[config.mk]
export PLATFORM = ihp-sg13g2
export DESIGN_NAME = mux2x1
export DESIGN_NICKNAME = d
export VERILOG_FILES = /design/src/rtl/mux2x1_pkg.sv /design/src/rtl/mux2x1_sel.sv /design/src/rtl/mux2x1.sv
export SDC_FILE = /design/constraint.sdc
export NUM_CORES = 1
export LEC_CHECK = 0
export ABC_CLOCK_PERIOD_IN_PS = 800
export CORE_AREA = 20 20 83 86
export CTS_BUF_LIST = sg13g2_buf_16
export DETAILED_ROUTE_END_ITERATION = 10
export DIE_AREA = 0 0 103 106
export DONT_BUFFER_PORTS = 1
export GPL_ROUTABILITY_DRIVEN = 0
export GPL_TIMING_DRIVEN = 0
export SLEW_MARGIN = 20
export SYNTH_ARGS = -nofsm -noshare
export SYNTH_HDL_FRONTEND = slang
export SYNTH_SLANG_ARGS = --single-unit
export TNS_END_PERCENT = 50
[constraint.sdc]
create_clock -name clk -period 0.8 [get_ports clk]
set_input_delay 0 -clock clk [delete_from_list [all_inputs] [get_ports clk]]
set_output_delay 0 -clock clk [all_outputs]
set_load 0.005 [all_outputs]
[src/rtl/mux2x1_pkg.sv]
// Shared constants and types for the mux2x1 datapath.
package mux2x1_pkg;

    localparam int unsigned MUX2X1_WIDTH_DEFAULT = 8;

    typedef enum logic {
        SEL_IN0 = 1'b0,
        SEL_IN1 = 1'b1
    } mux2x1_sel_e;

endpackage

[src/rtl/mux2x1_sel.sv]
// Combinational WIDTH-bit 2:1 select; any sel value other than 1 picks in0.
module mux2x1_sel
    import mux2x1_pkg::*;
#(
    parameter int unsigned WIDTH = MUX2X1_WIDTH_DEFAULT
) (
    input  logic [WIDTH-1:0] in0_i,
    input  logic [WIDTH-1:0] in1_i,
    input  logic             sel_i,
    output logic [WIDTH-1:0] out_o
);

    always_comb begin
        out_o = in0_i;
        // Explicit equality keeps an X/Z select on the in0 path
        if (mux2x1_sel_e'(sel_i) == SEL_IN1) begin
            out_o = in1_i;
        end
    end

endmodule

[src/rtl/mux2x1.sv]
// 2:1 multiplexer with optional registered output and a post-reset valid flag.
module mux2x1
    import mux2x1_pkg::*;
#(
    parameter int unsigned WIDTH   = MUX2X1_WIDTH_DEFAULT,
    parameter int unsigned OUT_REG = 1
) (
    input  logic             clk,
    input  logic             rst,
    input  logic [WIDTH-1:0] in0,
    input  logic [WIDTH-1:0] in1,
    input  logic             sel,
    output logic [WIDTH-1:0] out,
    output logic             out_valid
);

    logic [WIDTH-1:0] sel_out;

    mux2x1_sel #(
        .WIDTH(WIDTH)
    ) u_sel (
        .in0_i(in0),
        .in1_i(in1),
        .sel_i(sel),
        .out_o(sel_out)
    );

    if (OUT_REG != 0) begin : g_reg
        logic [WIDTH-1:0] out_q, out_d;
        logic             valid_q, valid_d;

        always_comb begin
            out_d   = sel_out;
            valid_d = 1'b1;
        end

        always_ff @(posedge clk) begin
            if (rst) begin
                out_q   <= '0;
                valid_q <= 1'b0;
            end else begin
                out_q   <= out_d;
                valid_q <= valid_d;
            end
        end

        assign out       = out_q;
        assign out_valid = valid_q;
    end else begin : g_comb
        // Clock and reset have no function in the combinational build
        logic unused_clk_rst;
        assign unused_clk_rst = ^{clk, rst};

        assign out       = sel_out;
        assign out_valid = 1'b1;
    end

endmodule

# Word-level counts from Yosys, hierarchy flattened
# Cells that the tools add are included.
# totals
latch_bits,0
mem_bits_rw,0
memories,0
mem_bits_ro,0
reg_bits,9
output_inout_bits,9
# op_classes
div,0
mul,0
bitwise_logic,0
mux,2
n_shift,0
n_lt_le_gt_ge,0
eq_ne,0
addsub,0
reduce_logical,0
# ops
op,count
8-bit 2-to-1 mux,1
1-bit 2-to-1 mux,1

# Depth between registers and ports, before layout
# Gate-level depths: netlist of the first run.
# depth
ltp_word,1
ltp_mapped,3
depth_no_buf,2

# Hierarchy
# From an unflattened synthesis of the first run, not the netlist that was laid out.
# hier_totals
cells_unflattened,28
hier_area_um2,747.5
# modules_own_cells
mod,seq_area_each_um2,instances,area_each_um2,cells_per_inst
mux2x1,440.9,1,557.0,19
mux2x1_sel,0.0,1,190.5,9

# Worst setup path after synthesis of the first run
# OpenSTA, ideal clock, no wires.
# synth_path
kind,in2reg
start,in sel
end,"reg g_reg.out_q[3], in the netlist out[3]"
t_required_ns,0.678
path_stages,3
slack_ns,0.478
path_buffers,1
t_arrival_ns,0.200
path_cell_list,buf_8 nand2b_1 a21oi_1
# synth_between
elab_chain_len,1
# synth_rtl
element,line_no,text
from (decl),mux2x1.sv:12,"input logic sel,"
8-bit 2-to-1 mux,mux2x1_sel.sv:16,if (mux2x1_sel_e'(sel_i) == SEL_IN1) begin
to (signal assigned),mux2x1.sv:42,out_q <= out_d;
to (decl),mux2x1.sv:29,"logic [WIDTH-1:0] out_q, out_d;"
# Every way passes these cells.
# A chain may end at the register's enable or synchronous reset.

# Worst setup path in the final report of the first run
# layout_path
start,in rst
end,"reg g_reg.out_q[7], in the netlist out[7]"
# layout_rtl
element,line_no,text
from (decl),mux2x1.sv:9,"input logic rst,"
# No word-level cell between the ends.

==> impl_metrics.py, run 1 <==
metrics = {
    "run_status": {
        "status": "complete, no violations",
    },
    "detailed_routing": {
        "drt_iter0_drc": 10,
        "drc_errors": 0,
        "via_per_inst": 4.833,
        "wl_per_cell_um": 28.32,
        "route.vias.total": 290,
        "ant_nets": 0,
        "drt_pass1_iterations": 4,
        "routed_wirelength_um": 1699,
    },
    "setup_path": {
        "critical-path-top-delay-family": "buffers and inverters",
        "cp-start-kind": "primary input",
        "worst-path-buf-inv": 2,
        "cp.arrival_ns": 0.63,
        "crit_chain": "dlygate4sd3_1, buf_1, a21oi_1",
        "max_stage_delay_ns": 0.38,
        "critPathKind": "primary input to flip-flop",
        "end_kind": "flip-flop",
        "critPathSlowestCell": "dlygate4sd3_1",
        "cp.required_ns": 0.79,
        "critPathMaxFanout": 8,
    },
    "layout": {
        "seq_area_um2": 440.9,
        "diodes": 0,
        "fin_nets": 80,
        "num-fill-cells": 255,
        "area_growth_pct": 55.47,
        "design_area_um2": 1058,
        "multiInputGateArea_um2": 203.2,
        "final_util_pct": 28.03,
        "layout.cells.non_filler": 60,
        "drive_gt1_share_pct": 6.667,
    },
    "place": {
        "dp_hpwl_um": 1399,
        "port_buffers": 0,
        "pre_cts_ws_ns": 0.2902,
        "placed_area_um2": 745.7,
        "dp_cells": 45,
    },
    "power": {
        "internal_power_mw": 1.232,
        "switching_share_pct": 13.04,
        "ir_drop_mv": 10.07,
        "pwr-share-seq_pct": 45.7,
        "pwr-share-comb_pct": 5.1,
        "p_leak_nw": 177.8,
        "totalPowerFinal_mw": 1.417,
        "power_density_nw_per_um2": 1339,
        "p_clk_share_pct": 49.3,
        "power_switching_mw": 0.1847,
    },
    "sta": {
        "rsz0062_at_grt": "no",
        "fin_tns_setup_ns": 0,
        "period_minus_slack_ns": 0.6469,
        "fin_ws_ns": 0.1531,
        "worst_pin_slew_ns": 0.1601,
        "slew_headroom_pct": 93.61,
        "drv_fanout": 0,
        "finalSetupViolCount": 0,
        "hold_ws_ns": 0.001174,
        "finalCritPeriodShare_pct": 80.86,
        "finalMaxSlewViolations": 0,
        "max_freq_ghz": 1.546,
        "hold_viol": 0,
    },
    "cts": {
        "numClockSinks": 9,
        "cts_made_buffers": 3,
        "cts_htree_levels": 1,
        "cts_tree": "done",
        "max-clock-path-buffers": 2,
        "root_buffer": "buf_16",
        "clkTransAtPathRegs_ns": 0.02,
    },
    "synthesis": {
        "synth-main-ff-cell": "dfrbpq_1",
        "synth_area_leaders": "dfrbpq_1 65%, a21oi_1 11%, nand2b_1 11%",
        "synth_top_area_share_pct": 64.80,
        "ys_top_cells_by_count": "9 x dfrbpq_1, 8 x a21oi_1, 8 x nand2_1, 8 x nand2b_1",
        "syn_area_um2": 680.4,
        "netlist_instances": 36,
        "synth_area_leader_cell": "dfrbpq_1",
        "netlist-cell-type-count": 7,
        "syn_area_per_cell_um2": 18.90,
        "ys_warn_count": 1,
        "postSynthRegisterBits": 9,
        "synth.yosys.seq_area_share_pct": 64.80,
        "yosysMostFrequentCell": "dfrbpq_1",
    },
    "die": {
        "start_util_pct": 18.03,
        "taps": 0,
        "io_pins": 28,
        "die_area_um2": 10920,
        "die_height_um": 106,
        "fp.dieW_um": 103,
        "core_um2": 3774,
        "num_rows": 16,
    },
    "grt": {
        "grt_pass1_wl_um": 2599,
        "grtUsageTotal_pct": 2.350,
        "grt_overflow": 0,
        "antenna_found_initial": 0,
        "grt_pass1_vias": 349,
        "grt_max_degree": 10,
    },
    "run": {
        "drv_cap": 0,
    },
    "hold_path": {
        "min_path_type": "primary input to flip-flop",
    },
}
## final timing paths
kind / from / endpoint / cells after the start
max: rst / out[7]$_SDFF_PP0_ / 3
min: in0[3] / out[3]$_SDFF_PP0_ / 2
## power by group through the flow
stage / registers [mW] / logic [mW] / clock network [mW]
finish: 0.647 / 0.0719 / 0.698
global route: 0.650 / 0.0820 / 0.723
CTS: 0.648 / 0.0710 / 0.707
detailed placement: 0.652 / 0.0358 / 0
global placement: 0.652 / 0.0342 / 0
floorplan: 0.646 / 0.0311 / 0
## placed cells by master (no fill, tap or decap)
master	instances
dlygate4sd3_1	10
dfrbpq_1	9
tiehi	9
nand2_1	8
nand2b_1	8
a21oi_1	8
buf_16	3
inv_1	2
buf_1	2
buf_8	1
## kinds of logic (layout without fill, tap and decap cells)
group	Yosys count	count (layout)	share of synthesized area, %
simple gates	16	16	19.20
flops	9	9	64.80
compound gates	8	8	10.67
buf+inv	2	18	4.267
other cells	1	9	1.067
## cell type report
type / instances / share of cell area [%]
Timing Repair Buffer: 12 / 16.81
Multi-Input combinational cell: 24 / 19.21
Buffer: 1 / 2.230
Clock inverter: 1 / 0.5146
Clock buffer: 3 / 12.86
Inverter: 1 / 0.5146
Tie cell: 9 / 6.175
Sequential cell: 9 / 41.68
## layer usage
| layer | share of wire [%] | global-route usage, % | routed length (µm) | vias up |
|---|---|---|---|---|
| Metal1 | - | - | - | 162 |
| Metal2 | 50 | 5.149 | 846 | 124 |
| Metal3 | 50 | 4.345 | 847 | 4 |
| Metal4 | 0.29 | 0 | 5 | 0 |
| Metal5 | 0 | 0 | 0 | - |
## state kept, by name, summed over array words and instances, names as in the netlist
name and cells:
out 8, out_valid 1
## timing repair
item	4_1_cts	5_1_grt
setup buffers	0	0
hold endpoints to repair	9	0
hold buffers	10	0
gates resized for setup	0	0
Power figures use the tool's default switching activity.
==> run 2: changes to the inputs <==
ABC_AREA = 1   (was unset)
==> impl_metrics.py, run 2 <==
metrics = {
    "grt": {
        "grt_max_degree": 9,
        "grt_pass1_vias": 371,
        "antenna_found_initial": 0,
        "grt_overflow": 0,
        "grt_pass1_wl_um": 2671,
        "grtUsageTotal_pct": 2.466,
    },
    "sta": {
        "slew_headroom_pct": 87.25,
        "max_freq_ghz": 1.501,
        "worst_pin_slew_ns": 0.3197,
        "drv_fanout": 0,
        "period_minus_slack_ns": 0.6662,
        "fin_tns_setup_ns": 0,
        "rsz0062_at_grt": "no",
        "finalMaxSlewViolations": 0,
        "finalSetupViolCount": 0,
        "finalCritPeriodShare_pct": 83.28,
        "hold_viol": 0,
    },
    "detailed_routing": {
        "drt_iter0_drc": 15,
        "route.vias.total": 332,
        "ant_nets": 0,
        "wl_metal2_um": 934,
        "via_per_inst": 4.368,
        "drt_pass1_iterations": 4,
        "drc_errors": 0,
        "wl_metal4_um": 16,
        "routed_wirelength_um": 1774,
        "wl_per_cell_um": 23.34,
        "wl_metal3_um": 823,
    },
    "die": {
        "io_pins": 28,
        "die_height_um": 106,
        "taps": 0,
        "start_util_pct": 24.57,
        "core_um2": 3774,
        "die_area_um2": 10920,
        "fp.dieW_um": 103,
        "num_rows": 16,
    },
    "cts": {
        "max-clock-path-buffers": 2,
        "cts_made_buffers": 3,
        "postCtsSetupBuffers": 0,
        "clkTransAtPathRegs_ns": 0.02,
        "root_buffer": "buf_16",
        "cts_htree_levels": 1,
        "numClockSinks": 9,
        "cts_tree": "done",
    },
    "layout": {
        "area_growth_pct": 25.05,
        "final_common_cell": "inv_1",
        "fin_nets": 96,
        "diodes": 0,
        "largest_reg_flops": 8,
        "layout_common_cells": "17 x inv_1, 16 x nand2_1, 9 x dfrbpq_1, 9 x tiehi",
        "drive_gt1_share_pct": 30.26,
    },
    "power": {
        "power_density_nw_per_um2": 1242,
        "totalPowerFinal_mw": 1.439,
        "p_leak_nw": 169.1,
        "ir_drop_mv": 6.528,
    },
    "synthesis": {
        "netlist-cell-type-count": 9,
        "synth_area_leaders": "dfrbpq_1 48%, nand2_1 13%, nor2b_2 11%",
        "postSynthRegisterBits": 9,
        "netlist_instances": 61,
        "synth-main-ff-cell": "dfrbpq_1",
        "synth_area_leader_cell": "dfrbpq_1",
        "ys_warn_count": 1,
        "syn_area_per_cell_um2": 15.20,
        "synth_top_area_share_pct": 47.55,
        "syn_area_um2": 927.2,
        "synth.yosys.seq_area_share_pct": 47.55,
        "ys_top_cells_by_count": "16 x inv_1, 16 x nand2_1, 9 x dfrbpq_1",
    },
    "setup_path": {
        "cp.required_ns": 0.80,
        "critPathMaxFanout": 8,
        "cp-start-kind": "primary input",
        "end_kind": "flip-flop",
        "cp.arrival_ns": 0.66,
        "critPathKind": "primary input to flip-flop",
    },
    "hold_path": {
        "min_path_type": "primary input to flip-flop",
    },
    "place": {
        "dp_hpwl_um": 1549,
        "port_buffers": 0,
    },
    "run_status": {
        "status": "complete, no violations",
    },
    "run": {
        "drv_cap": 0,
    },
}
run 2: final timing paths:
| path | from | to | cells past startpoint |
|---|---|---|---|
| setup / recovery | rst | out[7]$_SDFF_PP0_ | 5 |
| hold / removal | in1[2] | out[2]$_SDFF_PP0_ | 4 |
run 2: power breakdown:
part           total [mW]  internal (mW)  switching, mW
sequential          0.647          0.638        0.00871
combinational      0.0930         0.0482         0.0448
clock               0.700          0.548          0.151
run 2: critical path, cell delays in order:
cell and delay, ns:
dlygate4sd3_1 0.37, inv_2 0.04, buf_2 0.12, nand2_1 0.08, nor2b_2 0.05
run 2: routing by layer:
metal   global-route usage, %  part of all wire (%)
Metal2                  6.713                    53
Metal3                  3.621                    46
Metal4                      0                  0.90
Metal5                      0                     0
run 2: stage by stage:
stage	utilization [%]	instance area, µm²	hold WS [ns]	cells	setup slack, ns
detailed placement	26.49	999.7	0.06467	71	0.1401
finish	30.72	1159	0.04585	76	0.1338
global placement	26.11	985.2	0.1092	69	0.4590
global route	30.72	1159	0.05198	76	0.06509
floorplan	-	985.2	0.08194	69	0.4762
CTS	30.67	1158	0.04157	76	0.04433
run 2: cell families after synthesis:
family	synth area share, %
other cells	0.7828
flops	47.55
simple gates	32.88
buf+inv	18.79
run 2: final cells by class:
cell class / count / area, µm²
Clock buffer: 3 / 136.1
Fill cell: 264 / 2615
Buffer: 1 / 45.36
Sequential cell: 9 / 440.9
Timing Repair Buffer: 3 / 32.66
Clock inverter: 1 / 5.443
Multi-Input combinational cell: 32 / 304.8
Inverter: 18 / 128.8
Tie cell: 9 / 65.32
run 2: timing repair:
action | CTS | global route
endpoints found under the setup margin | 0 | 2
hold endpoints to repair | 1 | 0
resized for setup | 0 | 1
hold buffers | 1 | 0
